### src/rtl/mem_bus_arbiter.sv
// Arbitrates CPU and DMA onto one asynchronous 8-bit memory bus and sequences a fixed-length ce_n/oe_n/we_n access.
// Build option MEM_ARB_RR_EN: round-robin contested arbitration instead of CPU priority with a starvation guard.
module mem_bus_arbiter #(
  parameter int AW           = 16,
  parameter int DW           = 8,
  parameter int ACC_CYCLES   = 2,
  parameter int STARVE_LIMIT = 4
) (
  input  logic          clk,
  input  logic          rst,
  input  logic          cpu_req,
  input  logic          cpu_rnw,
  input  logic [AW-1:0] cpu_addr,
  input  logic [DW-1:0] cpu_wdata,
  output logic [DW-1:0] cpu_rdata,
  output logic          cpu_ack,
  input  logic          dma_req,
  input  logic          dma_rnw,
  input  logic [AW-1:0] dma_addr,
  input  logic [DW-1:0] dma_wdata,
  output logic [DW-1:0] dma_rdata,
  output logic          dma_ack,
  output logic          dma_owner,
  output logic [AW-1:0] mem_addr,
  output logic [DW-1:0] mem_wdata,
  input  logic [DW-1:0] mem_rdata,
  output logic          mem_ce_n,
  output logic          mem_oe_n,
  output logic          mem_we_n
);

  // Handshake: a requester holds req with rnw/addr/wdata stable until its ack; ack is a
  // one-cycle pulse in RELEASE, and a req still high in the following IDLE is a new access.

  typedef enum logic [1:0] {
    ST_IDLE    = 2'd0,
    ST_ACCESS  = 2'd1,
    ST_RELEASE = 2'd2
  } state_t;

  localparam int CW = (ACC_CYCLES > 1) ? $clog2(ACC_CYCLES) : 1;

  state_t        state_q, state_d;
  logic [CW-1:0] cnt_q, cnt_d;
  logic          owner_q, owner_d;
  logic          rnw_q, rnw_d;
  logic [AW-1:0] addr_q, addr_d;
  logic [DW-1:0] wdata_q, wdata_d;
  logic [DW-1:0] cpu_rdata_q, cpu_rdata_d;
  logic [DW-1:0] dma_rdata_q, dma_rdata_d;
  logic          ce_n_q, ce_n_d;
  logic          oe_n_q, oe_n_d;
  logic          we_n_q, we_n_d;
  logic          cpu_ack_q, cpu_ack_d;
  logic          dma_ack_q, dma_ack_d;
  logic          grant_dma;
  logic          start;

  assign start = (state_q == ST_IDLE) && (cpu_req || dma_req);

`ifdef MEM_ARB_RR_EN
  // prio_dma_q names the side that wins the next contested arbitration.
  logic prio_dma_q, prio_dma_d;

  always_comb begin
    grant_dma  = dma_req && (!cpu_req || prio_dma_q);
    prio_dma_d = prio_dma_q;
    if (start) prio_dma_d = !grant_dma;
  end

  always_ff @(posedge clk) begin
    if (rst) prio_dma_q <= 1'b0;
    else     prio_dma_q <= prio_dma_d;
  end
`else
  localparam int SW = (STARVE_LIMIT > 0) ? $clog2(STARVE_LIMIT + 1) : 1;
  localparam logic [SW-1:0] LIMIT_V = SW'(STARVE_LIMIT);

  logic [SW-1:0] starve_q, starve_d;
  logic          starve_hit;

  always_comb begin
    starve_hit = (STARVE_LIMIT != 0) && (starve_q == LIMIT_V);
    grant_dma  = dma_req && (!cpu_req || starve_hit);
    starve_d   = starve_q;
    if (start) begin
      if (grant_dma)                                starve_d = '0;
      else if (cpu_req && dma_req && starve_q != '1) starve_d = starve_q + SW'(1);
    end
  end

  always_ff @(posedge clk) begin
    if (rst) starve_q <= '0;
    else     starve_q <= starve_d;
  end
`endif

  always_comb begin
    state_d     = state_q;
    cnt_d       = cnt_q;
    owner_d     = owner_q;
    rnw_d       = rnw_q;
    addr_d      = addr_q;
    wdata_d     = wdata_q;
    cpu_rdata_d = cpu_rdata_q;
    dma_rdata_d = dma_rdata_q;
    ce_n_d      = ce_n_q;
    oe_n_d      = oe_n_q;
    we_n_d      = we_n_q;
    cpu_ack_d   = 1'b0;
    dma_ack_d   = 1'b0;
    case (state_q)
      ST_IDLE: begin
        if (start) begin
          state_d = ST_ACCESS;
          cnt_d   = CW'(ACC_CYCLES - 1);
          owner_d = grant_dma;
          rnw_d   = grant_dma ? dma_rnw   : cpu_rnw;
          addr_d  = grant_dma ? dma_addr  : cpu_addr;
          wdata_d = grant_dma ? dma_wdata : cpu_wdata;
          ce_n_d  = 1'b0;
          oe_n_d  = !rnw_d;
          we_n_d  = rnw_d;
        end
      end
      ST_ACCESS: begin
        if (cnt_q == '0) begin
          state_d = ST_RELEASE;
          ce_n_d  = 1'b1;
          oe_n_d  = 1'b1;
          we_n_d  = 1'b1;
          if (rnw_q) begin
            if (owner_q) dma_rdata_d = mem_rdata;
            else         cpu_rdata_d = mem_rdata;
          end
          if (owner_q) dma_ack_d = 1'b1;
          else         cpu_ack_d = 1'b1;
        end else begin
          cnt_d = cnt_q - CW'(1);
        end
      end
      ST_RELEASE: state_d = ST_IDLE;
      default:    state_d = ST_IDLE;
    endcase
  end

  always_ff @(posedge clk) begin
    if (rst) begin
      state_q     <= ST_IDLE;
      cnt_q       <= '0;
      owner_q     <= 1'b0;
      rnw_q       <= 1'b1;
      addr_q      <= '0;
      wdata_q     <= '0;
      cpu_rdata_q <= '0;
      dma_rdata_q <= '0;
      ce_n_q      <= 1'b1;
      oe_n_q      <= 1'b1;
      we_n_q      <= 1'b1;
      cpu_ack_q   <= 1'b0;
      dma_ack_q   <= 1'b0;
    end else begin
      state_q     <= state_d;
      cnt_q       <= cnt_d;
      owner_q     <= owner_d;
      rnw_q       <= rnw_d;
      addr_q      <= addr_d;
      wdata_q     <= wdata_d;
      cpu_rdata_q <= cpu_rdata_d;
      dma_rdata_q <= dma_rdata_d;
      ce_n_q      <= ce_n_d;
      oe_n_q      <= oe_n_d;
      we_n_q      <= we_n_d;
      cpu_ack_q   <= cpu_ack_d;
      dma_ack_q   <= dma_ack_d;
    end
  end

  assign cpu_rdata = cpu_rdata_q;
  assign cpu_ack   = cpu_ack_q;
  assign dma_rdata = dma_rdata_q;
  assign dma_ack   = dma_ack_q;
  assign dma_owner = owner_q;
  assign mem_addr  = addr_q;
  assign mem_wdata = wdata_q;
  assign mem_ce_n  = ce_n_q;
  assign mem_oe_n  = oe_n_q;
  assign mem_we_n  = we_n_q;

endmodule

### config.mk
export PLATFORM = ihp-sg13g2
export DESIGN_NAME = mem_bus_arbiter
export DESIGN_NICKNAME = d
export VERILOG_FILES = /design/src/rtl/mem_bus_arbiter.sv
export SDC_FILE = /design/constraint.sdc
export NUM_CORES = 1
export LEC_CHECK = 0
export BUFFER_PORTS_ARGS = -buffer_cell sg13g2_buf_1
export CAP_MARGIN = 30
export CELL_PAD_IN_SITES_DETAIL_PLACEMENT = 0
export CELL_PAD_IN_SITES_GLOBAL_PLACEMENT = 1
export CORE_AREA = 20 20 129 132
export CTS_CLUSTER_DIAMETER = 50
export CTS_CLUSTER_SIZE = 6
export DETAILED_ROUTE_END_ITERATION = 7
export DIE_AREA = 0 0 149 152
export PLACE_DENSITY_LB_ADDON = 0.1
export SLEW_MARGIN = 10
export SYNTH_ARGS = -nofsm -noshare
export SYNTH_HDL_FRONTEND = slang
export SYNTH_SLANG_ARGS = --single-unit
### constraint.sdc
create_clock -name clk -period 1.71 [get_ports clk]
set_clock_uncertainty 0.2 [all_clocks]
set_input_delay 0.0855 -clock clk [delete_from_list [all_inputs] [get_ports clk]]
set_output_delay 0.0855 -clock clk [all_outputs]
set_load 0.02 [all_outputs]
==> qor.csv <==
stage;metric;value;unit
floorplanning;top-level I/O count;108;
critical_path;Crit Reg-Reg Endpoint;mem_addr[2];
critical_path;critical path launch point type;primary input;
finish;Final Core Density;62.9;%
critical_path;Critical Path RT;1630;ps
timing;Worst-Margin Slew;434;ps
finish;area grow syn2layout;44.9;%
logic_synthesis;Most used DFF post-synth;dfrbpq_1;
floorplanning;core area;11500;um2
pwr;pwr/cell area;393;nW/um2
logic_synthesis;Synth top cells by count;dfrbpq_1, nor3_1, nand2_1;
timing;slew margin rel.;82.7;%
logic_synthesis;Seq cells post-synth;53;
cts;H-tree levels;3;
global_routing;GRT Util Overall;7.40;%
detailed_routing;final antenna-violating net count;0;
pwr;Pleak;0.307;uW
timing;fmax;597;MHz
critical_path;Critical path origin;dma_req;
min_path;Hold Path Class;in2reg;
timing;RSZ-0062 raised after global routing;yes;
status;status;complete, no violations;
critical_path;worst reg2reg path depth;6;
global_routing;number of global-route vias before repair;2764;
detailed_routing;residual DRC count;0;
floorplanning;Initial Util;43.4;%
floorplanning;num tapcells;0;
timing;Final Hold Violating Endpoints;0;
logic_synthesis;post-synth cell types;30;
critical_path;reg2reg start;starve_q[0];
global_routing;Metal4 Usage GRT;0;%
logic_synthesis;cell taking the most area after synthesis;dfrbpq_1;
placement;pre-CTS setup slack;291;ps
placement;Port Buffer Count;107;
logic_synthesis;Synth area leaders;dfrbpq_1, nor3_1, nor4_2;
logic_synthesis;count leader, synth;dfrbpq_1;
job;Max Cap Viol;0;
timing;Tmin final;1680;ps
global_routing;largest net degree at the start of global routing;9;
cts;total CTS buffers;9;
finish;fill count;611;
floorplanning;Die Width;149;um
detailed_routing;1st-pass router iterations;4;
critical_path;critical setup path kind;in2reg;
detailed_routing;WL per Instance;23.5;um
critical_path;crit end category;flip-flop;
logic_synthesis;sequential share of the synthesized area;52.1;%
critical_path;CP Max Fanout;8;
placement;placer congestion estimate;0.528;
global_routing;gr ovfl total;0;
floorplanning;overall die height;152;um
timing;max-slew violation count;0;
global_routing;GR peak layer;Metal2;
detailed_routing;Routed WL;12200;um
cts;Clock Sinks;53;
floorplanning;num rows;28;
critical_path;Arrival @ worst endpoint;1600;ps
detailed_routing;Via density;5.08;
floorplanning;die footprint;22600;um2
timing;# setup viols final;0;
logic_synthesis;synthesized area;4980;um2
global_routing;first-pass GRT wire length;18700;um
timing;final worst-path cycle share;98.0;%
critical_path;FF-to-FF setup slack;50;ps
cts;root buffer cell;buf_4;
logic_synthesis;Synth top area share;52.1;%
placement;hpwl dp;8940;um
cts;Reg clk slew, reported paths;50;ps
finish;Net count, final;581;
finish;ant diodes;0;
logic_synthesis;Syn Area/Cell;17.9;um2
global_routing;initial antenna violation count;0;
cts;TritonCTS clock tree;built;
timing;final worst slack;33.8;ps
critical_path;CP endpoint;mem_addr[2];
detailed_routing;Iter 0 DRT Violations;93;
global_routing;routing usage on Metal2;19.5;%
cts;Clk Latency, worst-skew pair;240;ps
pwr;Peak supply drop;0.00468;V
timing;max-fanout violation count;0;
detailed_routing;via count;2639;
global_routing;Metal3 usage;11.0;%
cts;Clock Tree Buf Depth;2;
logic_synthesis;Synthesis Warnings;1;
finish;layout cell share with drive strength beyond 1;9.04;%
logic_synthesis;cell count after synthesis;278;
layout make-up:
type | instances | area [um2] | share of cell area, %
clock buffer | 9 | 131 | 1.81
clock inverter | 3 | 16.3 | 0.226
inverter | 10 | 54.4 | 0.754
multi-input combinational | 192 | 1990 | 27.6
sequential | 53 | 2600 | 36.0
tie | 53 | 385 | 5.33
timing repair buffer | 200 | 2040 | 28.3
placed cells by master, fill, tap and decap left out:
cell type and count:
buf_1 128, dlygate4sd3_1 63, dfrbpq_1 53, tiehi 53
nor3_1 51, nand2_1 34, nor2_1 29, nor4_2 21
a21oi_1 21, inv_1 13, buf_4 10, buf_2 8
a22oi_1 4, nor4_1 4, nor2_2 3, and2_1 3
nand4_1 3, nor2b_1 2, nor2b_2 2, a221oi_1 2
nand2b_1 2, mux2_1 2, nand2b_2 1, a21o_2 1
a21oi_2 1, or4_1 1, and4_1 1, nand3_1 1
and3_1 1, o21ai_1 1, a21o_1 1
logic make-up after synthesis:
| kind of cell | after synthesis | share of synthesized area (%) |
|---|---|---|
| other | 1 | 0.146 |
| flip-flops | 53 | 52.1 |
| AND/OR/NAND/NOR | 159 | 32.9 |
| buffers and inverters | 32 | 7.80 |
| AO/OA/AOI/OAI | 31 | 6.26 |
| multiplexers | 2 | 0.729 |
per-stage QoR:
step / cells / power [uW] / area, um2 / hold slack [ps] / TNS, ps
global placement: 442 / 2260 / 6000 / 67.4 / 0
detailed placement: 442 / 2260 / 6000 / 70.3 / 0
global route: 520 / 2960 / 7220 / 79.6 / -25.8
floorplan: 330 / 2160 / 5360 / -8.74 / 0
finish: 520 / 2840 / 7220 / 76.8 / 0
CTS: 517 / 2840 / 7170 / 69.2 / 0
worst max-delay path: stages:
cell and delay [ps]:
buf_1 80, dlygate4sd3_1 400, nor2_2 90, nand2b_2 150
buf_4 130, nor3_1 50, nor4_1 180, dlygate4sd3_1 430
repair_timing:
action,CTS,global route
endpoints found under the setup margin,0,13
hold buffers,63,1
hold endpoints to repair,48,1
setup buffers,0,3
gates resized for setup,0,10
report_power, final:
group | total (uW) | switching [uW] | internal [uW]
registers | 1830 | 38.0 | 1790
clock network | 477 | 277 | 200
logic | 529 | 282 | 246
total | 2840 | 597 | 2240
worst min path at each step:
stage | to | cells after the start | from
final | starve_q[0] | 5 | cpu_req
after global routing | starve_q[2] | 4 | cpu_req
after CTS | starve_q[0] | 5 | cpu_req
after detailed placement | cpu_rdata[3] | 3 | mem_rdata[3]
after global placement | dma_rdata[3] | 3 | mem_rdata[3]
after floorplan | cpu_rdata[0] | 2 | mem_rdata[0]
sequential cells by signal, indices dropped and copies added, names as in the netlist, 2 cells and up:
| register | flops |
|---|---|
| starve_q | 3 |
| mem_addr | 16 |
| cpu_rdata | 8 |
| dma_rdata | 8 |
| mem_wdata | 8 |
| state_q | 2 |
routing by layer:
layer	vias to the layer above	routed length (um)	share of wire, %
Metal5	-	0	0
Metal4	0	117	0.96
Metal3	33	5240	43
Metal2	1166	6870	56
Metal1	1440	-	-
(Power assumes the default switching activity.)
